===== config.mk =====
export PLATFORM = asap7
export DESIGN_NAME = seg_scan_display_flat
export DESIGN_NICKNAME = d
export VERILOG_FILES = /design/src/rtl/seg_scan_display_if.sv /design/src/rtl/seg_scan_display.sv /design/src/flat_wrapper.sv
export SDC_FILE = /design/constraint.sdc
export NUM_CORES = 1
export LEC_CHECK = 0
export ABC_AREA = 0
export BUFFER_PORTS_ARGS = -buffer_cell BUFx2_ASAP7_75t_R
export CORE_ASPECT_RATIO = 0.8
export CORE_MARGIN = 1
export CORE_UTILIZATION = 59
export CORNER = BC
export CTS_CLUSTER_SIZE = 12
export DETAILED_ROUTE_END_ITERATION = 6
export PLACE_DENSITY_LB_ADDON = 0.12
export SYNTH_ARGS = -nofsm -noshare
export SYNTH_HDL_FRONTEND = slang
export SYNTH_SLANG_ARGS = --single-unit

===== constraint.sdc =====
# times in ps, capacitances in fF
create_clock -name clk -period 385 [get_ports clk]
set_input_delay 19.25 -clock clk [delete_from_list [all_inputs] [get_ports clk]]
set_output_delay 19.25 -clock clk [all_outputs]
set_load 1 [all_outputs]

===== src/rtl/seg_scan_display_if.sv =====
// Pin-level bundle between the score logic (master) and the multiplexed
// seven-segment driver (slave); clk and rst stay outside the bundle.
interface seg_scan_display_if #(
  parameter int DIGITS = 8
);
  logic [4*DIGITS-1:0] hexs;
  logic [DIGITS-1:0]   points;
  logic [DIGITS-1:0]   LEs;
  logic [DIGITS-1:0]   blink;
  logic                lz_en;
  logic [3:0]          brightness;
  logic [DIGITS-1:0]   AN;
  logic [7:0]          SEGMENT;
  logic                frame_start;

  modport master (
    output hexs, points, LEs, blink, lz_en, brightness,
    input  AN, SEGMENT, frame_start
  );

  modport slave (
    input  hexs, points, LEs, blink, lz_en, brightness,
    output AN, SEGMENT, frame_start
  );
endinterface


===== src/rtl/seg_scan_display.sv =====
// Multiplexed common-anode seven-segment scanner with frame snapshotting,
// per-digit blink/blank, leading-zero suppression and PWM brightness.
module seg_scan_display #(
  parameter int DIGITS       = 8,
  parameter int SCAN_CYCLES  = 100000,
  parameter int BLINK_CYCLES = 25000000
) (
  input  logic              clk,
  input  logic              rst,
  seg_scan_display_if.slave bus
);

  localparam int DIG_W   = $clog2(DIGITS);
  localparam int DWELL_W = $clog2(SCAN_CYCLES);
  localparam int BLINK_W = $clog2(BLINK_CYCLES);
  localparam logic [DIG_W-1:0]   DIG_LAST   = DIG_W'(DIGITS - 1);
  localparam logic [DWELL_W-1:0] DWELL_LAST = DWELL_W'(SCAN_CYCLES - 1);
  localparam logic [BLINK_W-1:0] BLINK_LAST = BLINK_W'(BLINK_CYCLES - 1);

  // Active-low a..g glyph for one hex nibble.
  function automatic logic [6:0] hex_glyph(input logic [3:0] nib);
    logic [6:0] g;
    case (nib)
      4'h0:    g = 7'b1000000;
      4'h1:    g = 7'b1111001;
      4'h2:    g = 7'b0100100;
      4'h3:    g = 7'b0110000;
      4'h4:    g = 7'b0011001;
      4'h5:    g = 7'b0010010;
      4'h6:    g = 7'b0000010;
      4'h7:    g = 7'b1111000;
      4'h8:    g = 7'b0000000;
      4'h9:    g = 7'b0010000;
      4'hA:    g = 7'b0001000;
      4'hB:    g = 7'b0000011;
      4'hC:    g = 7'b1000110;
      4'hD:    g = 7'b0100001;
      4'hE:    g = 7'b0000110;
      4'hF:    g = 7'b0001110;
      default: g = 7'b1111111;
    endcase
    return g;
  endfunction

  logic [DWELL_W-1:0]  dwell_q, dwell_d;
  logic [DIG_W-1:0]    digit_q, digit_d;
  logic [BLINK_W-1:0]  blink_cnt_q, blink_cnt_d;
  logic                blink_phase_q, blink_phase_d;
  logic [3:0]          pwm_cnt_q, pwm_cnt_d;
  logic                load_pending_q, load_pending_d;
  logic [4*DIGITS-1:0] snap_hexs_q, snap_hexs_d;
  logic [DIGITS-1:0]   snap_points_q, snap_points_d;
  logic [DIGITS-1:0]   snap_les_q, snap_les_d;
  logic [DIGITS-1:0]   snap_blink_q, snap_blink_d;
  logic                snap_lz_q, snap_lz_d;
  logic [DIGITS-1:0]   an_q, an_d;
  logic [7:0]          seg_q, seg_d;
  logic                frame_start_q, frame_start_d;

  logic                dwell_wrap_s, blink_wrap_s, load_s;
  logic                zero_run_s, blank_s;
  logic [DIGITS-1:0]   supp_s;
  logic [3:0]          nib_s;

  // Scan timing, blink timebase, PWM counter and frame snapshot.
  always_comb begin
    dwell_wrap_s = (dwell_q == DWELL_LAST);
    blink_wrap_s = (blink_cnt_q == BLINK_LAST);
    load_s       = load_pending_q | (dwell_wrap_s & (digit_q == DIG_LAST));

    dwell_d = dwell_wrap_s ? '0 : dwell_q + 1'b1;
    if (dwell_wrap_s) begin
      digit_d = (digit_q == DIG_LAST) ? '0 : digit_q + 1'b1;
    end else begin
      digit_d = digit_q;
    end
    blink_cnt_d   = blink_wrap_s ? '0 : blink_cnt_q + 1'b1;
    blink_phase_d = blink_phase_q ^ blink_wrap_s;
    pwm_cnt_d     = pwm_cnt_q + 4'd1;
    // Any clocked cycle out of reset performs the pending load.
    load_pending_d = 1'b0;
    frame_start_d  = load_s;

    if (load_s) begin
      snap_hexs_d   = bus.hexs;
      snap_points_d = bus.points;
      snap_les_d    = bus.LEs;
      snap_blink_d  = bus.blink;
      snap_lz_d     = bus.lz_en;
    end else begin
      snap_hexs_d   = snap_hexs_q;
      snap_points_d = snap_points_q;
      snap_les_d    = snap_les_q;
      snap_blink_d  = snap_blink_q;
      snap_lz_d     = snap_lz_q;
    end
  end

  // Per-digit leading-zero mask and nibble of the currently selected digit.
  always_comb begin
    supp_s     = '0;
    zero_run_s = snap_lz_q;
    for (int i = DIGITS - 1; i >= 1; i--) begin
      zero_run_s = zero_run_s & (snap_hexs_q[4*i +: 4] == 4'h0);
      supp_s[i]  = zero_run_s;
    end
    nib_s = 4'h0;
    for (int i = 0; i < DIGITS; i++) begin
      if (digit_q == DIG_W'(i)) begin
        nib_s = snap_hexs_q[4*i +: 4];
      end else begin
        nib_s = nib_s;
      end
    end
  end

  // Pin values for the selected digit, registered on the next edge.
  always_comb begin
    an_d    = '1;
    seg_d   = 8'hFF;
    blank_s = snap_les_q[digit_q] | (snap_blink_q[digit_q] & blink_phase_q);
    if (blank_s) begin
      an_d  = '1;
      seg_d = 8'hFF;
    end else begin
      if (pwm_cnt_q < bus.brightness) begin
        an_d[digit_q] = 1'b0;
      end else begin
        an_d = '1;
      end
      seg_d = {~snap_points_q[digit_q], supp_s[digit_q] ? 7'h7F : hex_glyph(nib_s)};
    end
  end

  // State and output registers.
  always_ff @(posedge clk or negedge rst) begin
    if (!rst) begin
      dwell_q        <= '0;
      digit_q        <= '0;
      blink_cnt_q    <= '0;
      blink_phase_q  <= 1'b0;
      pwm_cnt_q      <= 4'd0;
      load_pending_q <= 1'b1;
      snap_hexs_q    <= '0;
      snap_points_q  <= '0;
      snap_les_q     <= '0;
      snap_blink_q   <= '0;
      snap_lz_q      <= 1'b0;
      an_q           <= '1;
      seg_q          <= 8'hFF;
      frame_start_q  <= 1'b0;
    end else begin
      dwell_q        <= dwell_d;
      digit_q        <= digit_d;
      blink_cnt_q    <= blink_cnt_d;
      blink_phase_q  <= blink_phase_d;
      pwm_cnt_q      <= pwm_cnt_d;
      load_pending_q <= load_pending_d;
      snap_hexs_q    <= snap_hexs_d;
      snap_points_q  <= snap_points_d;
      snap_les_q     <= snap_les_d;
      snap_blink_q   <= snap_blink_d;
      snap_lz_q      <= snap_lz_d;
      an_q           <= an_d;
      seg_q          <= seg_d;
      frame_start_q  <= frame_start_d;
    end
  end

  assign bus.AN          = an_q;
  assign bus.SEGMENT     = seg_q;
  assign bus.frame_start = frame_start_q;

endmodule


===== src/flat_wrapper.sv =====
// flat-port wrapper written by rule: the top's interface ports become plain ports
module seg_scan_display_flat 
#(
  parameter int DIGITS       = 8,
  parameter int SCAN_CYCLES  = 100000,
  parameter int BLINK_CYCLES = 25000000
)
  (clk, rst, bus_hexs, bus_points, bus_LEs, bus_blink, bus_lz_en, bus_brightness, bus_AN, bus_SEGMENT, bus_frame_start);
  seg_scan_display_if #(.DIGITS(DIGITS)) bus_i ();
  input  logic clk;
  input  logic rst;
  input wire logic [$bits(bus_i.hexs)-1:0] bus_hexs;
  input wire logic [$bits(bus_i.points)-1:0] bus_points;
  input wire logic [$bits(bus_i.LEs)-1:0] bus_LEs;
  input wire logic [$bits(bus_i.blink)-1:0] bus_blink;
  input wire logic [$bits(bus_i.lz_en)-1:0] bus_lz_en;
  input wire logic [$bits(bus_i.brightness)-1:0] bus_brightness;
  output wire logic [$bits(bus_i.AN)-1:0] bus_AN;
  output wire logic [$bits(bus_i.SEGMENT)-1:0] bus_SEGMENT;
  output wire logic [$bits(bus_i.frame_start)-1:0] bus_frame_start;
  assign bus_i.hexs = bus_hexs;
  assign bus_i.points = bus_points;
  assign bus_i.LEs = bus_LEs;
  assign bus_i.blink = bus_blink;
  assign bus_i.lz_en = bus_lz_en;
  assign bus_i.brightness = bus_brightness;
  assign bus_AN = bus_i.AN;
  assign bus_SEGMENT = bus_i.SEGMENT;
  assign bus_frame_start = bus_i.frame_start;
  seg_scan_display #(.DIGITS(DIGITS), .SCAN_CYCLES(SCAN_CYCLES), .BLINK_CYCLES(BLINK_CYCLES)) u_core (.clk(clk), .rst(rst), .bus(bus_i));
endmodule

==> results of run 1 <==
registers in the layout (all words and copies together) (netlist names):
signal	count
u_core.snap_hexs_q	32
u_core.blink_cnt_q	25
u_core.dwell_q	17
u_core.bus.AN	8
u_core.bus.SEGMENT	8
u_core.snap_blink_q	8
u_core.snap_les_q	8
u_core.snap_points_q	8
u_core.pwm_cnt_q	4
u_core.digit_q	3
u_core.blink_phase_q	1
u_core.bus.frame_start	1
u_core.load_pending_q	1
u_core.snap_lz_q	1
cell usage in the layout, fill, tap and decap left out, types with 3 or more instances in the layout:
cell / synthesis / final
AND2x2: 29 / 29
AO221x1: 7 / 7
BUFx2: 26 / 250
OR3x4: 3 / 3
OR3x1: 24 / 24
MAJx2: 3 / 3
AND4x1: 9 / 9
OA21x2: 4 / 4
AO33x2: 4 / 4
BUFx6f: 0 / 3
BUFx8: 0 / 3
OA211x2: 10 / 10
DFFASRHQNx1: 125 / 125
XNOR2x2: 10 / 10
BUFx3: 1 / 8
NOR2x1: 71 / 71
OAI21x1: 14 / 14
INVx4: 0 / 3
AND3x1: 15 / 15
AOI21x1: 4 / 4
INVx3: 0 / 3
NAND2x1: 35 / 35
TIEHIx1: 1 / 125
BUFx12: 0 / 4
INVx1: 43 / 43
OR2x2: 9 / 9
BUFx10: 0 / 16
OR5x1: 5 / 5
AO21x1: 76 / 76
OR4x1: 14 / 14
XOR2x2: 18 / 18
routing by layer:
metal	track usage, %	vias to the layer above	wire [microns]
M7	0	-	0
M6	0	0	0
M5	3.531	0	63
M4	3.524	79	240
M3	23.91	570	932
M2	26.41	3666	621
M1	-	2574	-
logic make-up (layout without fill, tap and decap cells):
kind of cell / after synthesis / in the layout / share of synthesized area [%]
flip-flops: 125 / 125 / 53.13
buffers and inverters: 70 / 335 / 4.332
other: 2 / 126 / 0.09809
XOR/XNOR: 28 / 28 / 5.035
AND/OR/NAND/NOR: 222 / 222 / 22.79
AO/OA/AOI/OAI: 124 / 124 / 14.17
adder cells (fa/ha/maj): 3 / 3 / 0.4414
synth_stat cells:
cell type / n / area share [%]
BUFx3: 1 / 0.098
AO32x1: 1 / 0.13
INVx1: 43 / 2.1
AO33x2: 4 / 0.65
AOI221x1: 1 / 0.23
OR4x1: 14 / 1.6
TIEHIx1: 1 / 0.049
OR3x2: 2 / 0.23
BUFx2: 26 / 2.1
OA22x2: 2 / 0.33
OR3x4: 3 / 0.44
AND5x1: 2 / 0.26
NOR2x1: 71 / 7.0
AO21x2: 1 / 0.11
OR2x2: 9 / 0.88
AND3x1: 15 / 1.5
AOI21x1: 4 / 0.52
OAI21x1: 14 / 1.8
OR4x2: 2 / 0.26
OR5x1: 5 / 0.65
AND2x2: 29 / 2.8
NAND2x1: 35 / 3.4
MAJx2: 3 / 0.44
AO221x1: 7 / 1.1
XOR2x2: 18 / 3.2
TIELOx1: 1 / 0.049
NOR3x1: 2 / 0.36
OA21x2: 4 / 0.46
OR3x1: 24 / 2.4
XNOR2x2: 10 / 1.8
OA211x2: 10 / 1.3
AO21x1: 76 / 7.5
DFFASRHQNx1: 125 / 53
AND4x1: 9 / 1.0
final cells by class:
| cell class | count | area share (%) |
|---|---|---|
| repair buffers | 261 | 16.17 |
| inverters | 43 | 1.571 |
| multi-input cells | 377 | 31.61 |
| well taps | 80 | 1.948 |
| flip-flops and latches | 125 | 39.58 |
| tie cells | 126 | 4.603 |
| clock inverters | 7 | 0.4871 |
| clock buffers | 24 | 4.031 |
power groups by stage:
stage                     clock, mW  combinational, mW  sequential [mW]
after CTS                     0.569              0.176            0.403
final                         0.568              0.180            0.403
after detailed placement          0              0.130            0.409
after global placement            0              0.128            0.410
after floorplan                   0             0.0922            0.406
after global routing          0.586              0.188            0.404
stage by stage:
stage	setup WS (ps)	instances	total power [mW]	hold WS (ps)	utilization, %
after floorplan	94.64	698	0.4984	-6.542	-
after global placement	83.91	840	0.5377	34.12	68.71
after detailed placement	78.94	840	0.5391	34.17	68.71
after CTS	63.82	1043	1.148	0.6919	80.83
after global routing	44.37	1043	1.178	2.003	80.83
final	52.35	1043	1.150	-3.999	80.83
worst min-delay path by stage:
stage,startpoint,cells after the start,slack [ps],end
detailed placement,bus_points[0],2,34,u_core.snap_points_q[0]
CTS,rst,2,0.7,u_core.snap_hexs_q[15]
finish,rst,2,-4,u_core.snap_hexs_q[23]
global placement,bus_points[0],2,34,u_core.snap_points_q[0]
floorplan,rst,0,-7,u_core.bus.AN[0]
global route,rst,2,2,u_core.snap_hexs_q[15]
timing repair:
action,in CTS,in global routing
hold buffers,172,0
endpoints found under the setup margin,0,0
hold endpoints to repair,107,0
resized for setup,0,0
==> reports/qor.yml, run 1 <==
critical_path_depth: 9
worst_path_max_delay_cell: "OAI21x1"
cp_max_fo: 35
hold-worst-slack_ps: -3.999
internal_power_mw: 0.8376
finalWorstPathRequiredPeriod_ps: 332.6
grt_pass1_wl_microns: 3067
cap_violations: 0
crit_path_start_kind: "flop"
critical_path.startpoint: "u_core.dwell_q[13]"
final-seq-area_sq_um: 47.39
global_route.overflow_total: 0
required_ps: 441
cp_cell_sequence: "AND4x1 -> INVx1 -> OR5x1 -> OR5x1 -> OAI21x1 -> BUFx6f -> NOR2x1 -> AO21x1 -> BUFx2"
detailed_place_hpwl_microns: 1216
cts_tree: "done"
routed-via-count: 6889
cpMostUsedCell: "OR5x1"
floorplan.die.width_microns: 15.75
setup_viol: 0
fin_area_sq_um: 119.7
vias_in_the_first_global_route: 6463
sequential_area_share_after_synthesis_pct: 53.13
clk_transition_reported_paths_ps: 12
final.setup_skew_ps: 4.221
end_kind: "flop"
pin_count_of_the_biggest_net_entering_global_routing: 70
effective_utilization_at_floorplan_pct: 60.21
clock_sinks: 125
finalWeightedCongestion: 0.5806
finalMaxSlewViolations: 0
power_frac_seq_pct: 35.0
worst_path_dominant_cell_family: "simple AND/OR/NAND/NOR gates"
rr_startpoint: "u_core.dwell_q[13]"
finish.net_count: 1014
fraction_of_power_spent_switching_nets_pct: 27.18
area_used_by_multi_input_combinational_logic_sq_um: 37.85
critPathCapture: "u_core.snap_blink_q[6]"
failed_checks: "hold timing"
post_synth.cell_area_avg_sq_um: 0.1554
status: "finished with violations"
layout_worst_path_cycle_share_pct: 86.40
clock-root-buffer: "BUFx4"
ir_worst_vdd_v: 0.004348
postPlaceCellArea_sq_um: 101.8
dieHeight_microns: 13.00
drt_iter0_drc: 204
r2r_end: "u_core.snap_blink_q[6]"
worstSetupPathType: "reg -> reg"
syn-cell-area_sq_um: 89.19
setup.reg_to_reg.worst_slack_ps: 52
syn_inst: 574
worst_rel_slew_slack_pct: 37.38
total_leakage_power_nw: 58.72
power.combinational.fraction_pct: 15.6
areaGrowthSynthToFinish_pct: 34.25
design.core.area_sq_um: 148.1
synth-seq-cells: 125
max_slew.worst_pin.slew_ps: 200.4
critical_path_buf_inv_count: 3
hold_path.class: "in -> async"
depth_of_the_worst_register_to_register_path: 9
worst_ep_arrival_time_ps: 389
floorplan.die_area_sq_um: 204.7
critical-path-max-stage-delay_ps: 58
synth_cell_type_count: 34
power.share.clock_pct: 49.4
ant_nets: 0
grtUsageTotal_pct: 11.64
detail_route.first_pass.iterations: 6
cts_buffers: 17
worst_skew_pair.late_latency_ps: 62
wirelength_microns: 1858
port_buffers: 79
setup_buffers_after_cts: 0
rsz0062_at_grt: "false"
switchingPower_mw: 0.3127
clock_tree.buffer_depth: 2
drt-vias-per-instance: 6.605
fp-row-count: 40
filler_cell_count: 657
ys_warn_count: 1
share_of_final_layout_standard_cells_stronger_than_drive_strength_1_pct: 40.39
h-tree-depth: 4
timing.setup.tns_ps: 0
boundaryPins: 80
achievable-frequency_mhz: 3006
antenna-diode-count: 0
hold_viol_final: 13
power_per_cell_area_mw_per_mm2: 9608
remaining_drc_errors: 0
avgRoutedWirePerCell_microns: 1.781
(Power assumes the default switching activity.)
==> run 2: changes to the inputs <==
Settings changed: GPL_TIMING_DRIVEN from default to 0.
==> run 2 against run 1 <==
- the flow now finishes without violations
- hold slack gained 8.1 ps
- utilization increased by 1.1 points
- clock skew is 1.2 ps higher
- combinational power increased by 2%
- wire length is 2.9% higher
- critical path depth increased by 1
- global-route usage up 0.25 points
- largest power group unchanged
==> reports/qor.yml, run 2 (synthesis results as in run 1) <==
status: "completed"
hold_path.class: "in -> reg"
pin_count_of_the_biggest_net_entering_global_routing: 64  # -8.6%
port_buffers: 79  # unchanged
switchingPower_mw: 0.3009  # -3.8%
end_kind: "flop"
finish.net_count: 1036  # +2.2%
whs_endpoint: "u_core.snap_les_q[3]"
critical-path-max-stage-delay_ps: 52  # -7 ps
top_layer: "M5"
fraction_of_power_spent_switching_nets_pct: 26.26  # -0.93 points
finalWorstPathRequiredPeriod_ps: 315.7  # -16.93 ps
power.share.clock_pct: 48.8  # -0.6 points
crit_path_start_kind: "flop"
reg_top3: "u_core.snap_hexs_q: 32 flops, u_core.blink_cnt_q: 25 flops, u_core.dwell_q: 17 flops"
dieHeight_microns: 13.00  # unchanged
power_per_cell_area_mw_per_mm2: 9441  # -1.7%
remaining_drc_errors: 0  # unchanged
power.combinational.fraction_pct: 16.0  # +0.4 points
setup_viol: 0  # unchanged
internal_power_mw: 0.8452  # +0.90%
m3_routed_wirelength_microns: 986  # +5.8%
vias_in_the_first_global_route: 6731  # +4.1%
worst_ep_arrival_time_ps: 362  # -27 ps
rr_startpoint: "u_core.dwell_q[8]"
finalWeightedCongestion: 0.5864  # +1.0%
floorplan.die_area_sq_um: 204.7  # unchanged
finalMaxSlewViolations: 0  # unchanged
power_frac_seq_pct: 35.2  # +0.2 points
largest_reg_flops: 32  # unchanged
ant_nets: 0  # unchanged
wl_m2_microns: 646  # +4.0%
finalNonFillerCells: 1064  # +2.0%
detailed_place_hpwl_microns: 1259  # +3.6%
clock_tree.buffer_depth: 2  # unchanged
critical_path_buf_inv_count: 5  # +2
detail_route.first_pass.iterations: 4  # -2
setup.reg_to_reg.worst_slack_ps: 69  # +17 ps
cpMostUsedCell: "BUFx2"
place_inst: 859  # +2.3%
grtUsageTotal_pct: 11.89  # +0.25 points
h-tree-depth: 4  # unchanged
effective_utilization_at_floorplan_pct: 60.21  # unchanged
cp_cell_sequence: "AND4x1 -> INVx1 -> OR5x1 -> OR5x1 -> BUFx2 -> OAI21x1 -> BUFx2 -> BUFx2 -> AO21x1 -> BUFx2"
holdCritStartpoint: "bus_LEs[3]"
antenna-diode-count: 0  # unchanged
required_ps: 431  # -10 ps
max_slew.worst_pin.slew_ps: 97.18  # -103.2 ps
cp_max_fo: 10  # -71%
clock-root-buffer: "BUFx4"
clock_sinks: 125  # unchanged
depth_of_the_worst_register_to_register_path: 10  # +1
drt_iter0_drc: 166  # -19%
worst_rel_slew_slack_pct: 69.63  # +32 points
clk_transition_reported_paths_ps: 11  # about the same
hold_viol_final: 0  # -13
boundaryPins: 80  # unchanged
cts_buffers: 17  # unchanged
holdPathStages: 5
worst_path_dominant_cell_family: "buffers and inverters"
ir_worst_vdd_v: 0.003898  # -10%
most_common_cell_after_layout_fill_and_taps_aside: "BUFx2"
worst_skew_pair.late_latency_ps: 64  # +2 ps
share_of_final_layout_standard_cells_stronger_than_drive_strength_1_pct: 41.67  # +1.3 points
timing.setup.tns_ps: 0  # unchanged
pre_cts_ws_ps: 84.94  # +6.000 ps
final.setup_skew_ps: 5.393  # +1.172 ps
worst_path_max_delay_cell: "DFFASRHQNx1"
cts_tree: "done"
dr_wl_m4_microns: 223  # -7.1%
wirelength_microns: 1912  # +2.9%
final_core_utilization_pct: 81.96  # +1.1 points
avgRoutedWirePerCell_microns: 1.797  # +0.88%
drt-vias-per-instance: 6.602  # about the same
cts_resized: 0  # unchanged
routed-via-count: 7024  # +2.0%
largest-register: "u_core.snap_hexs_q"
design.core.area_sq_um: 148.1  # unchanged
layout_worst_path_cycle_share_pct: 82.00  # -4.4 points
cap_violations: 0  # unchanged
global_route.overflow_total: 0  # unchanged
rsz0062_at_grt: "false"
r2r_end: "u_core.snap_hexs_q[30]"
most-common-layout-cells: "BUFx2, DFFASRHQNx1, TIEHIx1, AO21x1, NOR2x1"
fp-row-count: 40  # unchanged
grt_pass1_wl_microns: 3125  # +1.9%
final_critical_path_setup_slack_ps: 69.28  # +16.93 ps
areaGrowthSynthToFinish_pct: 36.13
worstSetupPathType: "reg -> reg"
achievable-frequency_mhz: 3167  # +5.4%
total_leakage_power_nw: 60.17  # +2.5%
floorplan.die.width_microns: 15.75  # unchanged
[run 2: through the flow]
step | hold slack (ps) | cell area, sq um | power [mW]
4_1_cts | 2.962 | 121.4 | 1.143
3_3_place_gp | 34.02 | 102.7 | 0.5394
6_report | 4.062 | 121.4 | 1.146
3_5_place_dp | 29.64 | 103.4 | 0.5429
5_1_grt | 1.821 | 121.4 | 1.174
2_1_floorplan | -6.542 | 94.61 | 0.4984
[run 2: worst reg2reg max path, delay by kind of cell (launching register included)]
kind | cells | stage delay, ps
AND/OR/NAND/NOR | 3 | 90
buffers and inverters | 5 | 110
AO/OA/AOI/OAI | 2 | 48
flip-flops | 1 | 51
[run 2: worst max-delay path by stage]
stage,startpoint,to,cells after the start
floorplan,u_core.dwell_q[0],u_core.dwell_q[15],8
global placement,u_core.dwell_q[0],u_core.dwell_q[15],8
detailed placement,u_core.dwell_q[0],u_core.dwell_q[15],8
CTS,u_core.dwell_q[13],u_core.snap_hexs_q[27],10
global route,u_core.dwell_q[13],u_core.snap_hexs_q[27],10
finish,u_core.dwell_q[8],u_core.snap_hexs_q[30],10
[run 2: what timing repair did]
item                      4_1_cts  5_1_grt
setup buffers                   0        0
hold endpoints to repair       84        0
hold buffers                  175        0
[run 2: layer usage]
metal / GRT usage (%) / vias to the layer above
M3: 24.93 / 525
M1: - / 2617
M6: 0 / 0
M5: 3.428 / 0
M4: 3.737 / 56
M7: 0 / -
M2: 26.37 / 3826
[run 2: area by class of cell]
cell class	instances	area, sq um
sequential	125	47.39
multi-input combinational	377	37.85
fill	621	26.73
timing repair buffer	256	19.17
tie	126	5.511
clock buffer	27	5.045
tap	80	2.333
buffer	27	1.983
inverter	43	1.881
clock inverter	3	0.2479
[run 2: power by group through the flow]
stage | Clock [mW] | Combinational, mW | Sequential (mW)
after global placement | 0 | 0.128 | 0.411
after CTS | 0.560 | 0.181 | 0.403
after detailed placement | 0 | 0.133 | 0.409
after floorplan | 0 | 0.0922 | 0.406
final | 0.559 | 0.184 | 0.403
after global routing | 0.578 | 0.192 | 0.404
==> run 3: changes to the inputs <==
Clock period 385 ps to 300 ps, I/O delays scaled along.
==> run 3 against run 2 <==
- global-route usage rose by 0.55 points
- clock power rose by 28%
- critical path depth decreased by 2
- count of clock-buffer cells in the layout did not move
- sequential share of layout area fell by 0.56 points
- critical endpoint is now u_core.dwell_q[15]
- sequential power grew 29%
- register-to-register slack worse by 65 ps
- worst setup slack worse by 65 ps
- cell count up 2.1%
==> reports/qor.yml, run 3 (synthesis results as in run 1) <==
status: "completed"
max_slew.worst_pin.slew_ps: 121.6  # +24.39 ps
final-seq-area_sq_um: 47.39  # unchanged
areaGrowthSynthToFinish_pct: 38.12
clk_transition_reported_paths_ps: 10  # about the same
vias_in_the_first_global_route: 6804  # +1.1%
cap_violations: 0  # unchanged
required_ps: 347  # -85 ps
end_kind: "flop"
power.total_mw: 1.466  # +28%
worst_path_dominant_cell_family: "simple AND/OR/NAND/NOR gates"
remaining_drc_errors: 0  # unchanged
worst_path_max_delay_cell: "DFFASRHQNx1"
cts_buffers: 17  # unchanged
effective_utilization_at_floorplan_pct: 60.21  # unchanged
worst_skew_pair.late_latency_ps: 63  # about the same
finalMaxSlewViolations: 0  # unchanged
cp_cell_sequence: "OR5x1 -> BUFx3 -> OR4x2 -> OR3x2 -> OR4x2 -> OR3x2 -> XOR2x2 -> AND2x2"
wirelength_microns: 2015  # +5.4%
grt_pass1_wl_microns: 3228  # +3.3%
h-tree-depth: 4  # unchanged
design.core.area_sq_um: 148.1  # unchanged
rr_startpoint: "u_core.dwell_q[2]"
finalWorstPathRequiredPeriod_ps: 295.3  # -20.40 ps
critical_path.startpoint: "u_core.dwell_q[2]"
depth_of_the_worst_register_to_register_path: 8  # -2
routed-via-count: 7206  # +2.6%
finalWeightedCongestion: 0.5864  # unchanged
antenna-diode-count: 0  # unchanged
final_critical_path_setup_slack_ps: 4.677  # -64.60 ps
hold_viol_final: 0  # unchanged
setup_viol: 0  # unchanged
floorplan.die_area_sq_um: 204.7  # unchanged
most_common_cell_after_layout_fill_and_taps_aside: "BUFx2"
fin_area_sq_um: 123.2  # +1.5%
drt_iter0_drc: 220  # +33%
largest-register: "u_core.snap_hexs_q"
floorplan.die.width_microns: 15.75  # unchanged
ir_worst_vdd_v: 0.004929  # +26%
drt-vias-per-instance: 6.635  # +0.51%
clock_tree.buffer_depth: 2  # unchanged
critical_path_buf_inv_count: 1  # -4
reg_top3: "u_core.snap_hexs_q: 32 flops, u_core.blink_cnt_q: 25 flops, u_core.dwell_q: 17 flops"
avgRoutedWirePerCell_microns: 1.855  # +3.3%
worstSetupPathType: "reg -> reg"
crit_path_start_kind: "flop"
rsz0062_at_grt: "false"
cp_max_fo: 6  # -4
most-common-layout-cells: "BUFx2, DFFASRHQNx1, TIEHIx1, AO21x1, NOR2x1"
detail_route.first_pass.iterations: 4  # unchanged
pin_count_of_the_biggest_net_entering_global_routing: 64  # unchanged
clock_sinks: 125  # unchanged
total_leakage_power_nw: 62.13  # +3.3%
ant_nets: 0  # unchanged
detailed_place_hpwl_microns: 1259  # unchanged
filler_cell_count: 606  # -2.4%
port_buffers: 79  # unchanged
r2r_end: "u_core.dwell_q[15]"
dieHeight_microns: 13.00  # unchanged
critical-path-max-stage-delay_ps: 48  # -3 ps
pre_cts_ws_ps: -0.05956  # -85.00 ps
boundaryPins: 80  # unchanged
clock-root-buffer: "BUFx4"
share_of_final_layout_standard_cells_stronger_than_drive_strength_1_pct: 43.04  # +1.4 points
largest_reg_flops: 32  # unchanged
hold_path.class: "in -> reg"
final.setup_skew_ps: 5.626  # +0.2336 ps
critical_path_depth: 8  # -2
power_per_cell_area_mw_per_mm2: 11900  # +26%
worst_rel_slew_slack_pct: 62.01  # -7.6 points
setup.reg_to_reg.worst_slack_ps: 5  # -65 ps
critPathCapture: "u_core.dwell_q[15]"
worst_ep_arrival_time_ps: 342  # -20 ps
finish.net_count: 1058  # +2.1%
cts_tree: "done"
achievable-frequency_mhz: 3386  # +6.9%
fp-row-count: 40  # unchanged
postPlaceCellArea_sq_um: 103.4  # unchanged
global_route.overflow_total: 0  # unchanged
final_core_utilization_pct: 83.16  # +1.2 points
grtUsageTotal_pct: 12.44  # +0.55 points
layout_worst_path_cycle_share_pct: 98.44  # +16 points
area_used_by_multi_input_combinational_logic_sq_um: 37.85  # unchanged
-- run 3: cell count changes in the layout (fill, tap and decap cells not counted) --
cell	before	now
INVx2	0	1
INVx1	43	42
BUFx3	2	10
BUFx2	282	295
BUFx4f	0	1
-- run 3: worst register-to-register path, delay by kind of cell, from the launching register on --
family | cells | stage delay (ps)
buf+inv | 1 | 18
xor+xnor | 1 | 26
simple gates | 6 | 187
flops | 1 | 48
-- run 3: layout make-up --
type | instances | share of cell area (%)
plain buffers | 27 | 1.645
clock buffers | 27 | 4.095
clock inverters | 3 | 0.2012
inverters | 43 | 1.539
multi-input cells | 377 | 30.73
flip-flops and latches | 125 | 38.47
well taps | 80 | 1.894
tie cells | 126 | 4.474
repair buffers | 278 | 16.96
-- run 3: layer usage --
metal | routed length, microns | vias up | global-route usage [%]
M1 | - | 2661 | -
M4 | 240 | 66 | 3.930
M7 | 0 | - | 0
M2 | 664 | 3905 | 27.25
M6 | 0 | 0 | 0
M5 | 52 | 0 | 3.346
M3 | 1057 | 574 | 26.51
-- run 3: what timing repair did --
item                                    CTS  global route
endpoints found under the setup margin   11            47
hold buffers                            179            10
resized for setup                         1             2
pin swaps                                 0             2
hold endpoints to repair                 97            10
setup buffers                             2             6
-- run 3: how the worst min path moves through the flow --
stage,startpoint,end,slack (ps),cells past startpoint
global placement,bus_hexs[15],u_core.snap_hexs_q[15],30,2
detailed placement,rst,u_core.snap_hexs_q[15],25,1
finish,bus_points[1],u_core.snap_points_q[1],2,5
global route,bus_hexs[9],u_core.snap_hexs_q[9],0.04,5
CTS,bus_blink[7],u_core.snap_blink_q[7],-9,4
floorplan,rst,u_core.bus.AN[0],-11,0
-- run 3: metrics by stage --
| step | cells | hold WS (ps) | TNS (ps) |
|---|---|---|---|
| 2_1_floorplan | 698 | -10.79 | 0 |
| 3_3_place_gp | 857 | 29.77 | 0 |
| 3_5_place_dp | 859 | 25.39 | -0.05956 |
| 4_1_cts | 1070 | -9.413 | 0 |
| 5_1_grt | 1086 | 0.03973 | 0 |
| 6_report | 1086 | 1.934 | 0 |
-- run 3: power breakdown --
group          leakage, nW  switching, mW  internal [mW]
registers             14.1         0.0295          0.488
logic                 43.2          0.106          0.125
clock network         4.89          0.251          0.466
total                 62.1          0.386           1.08
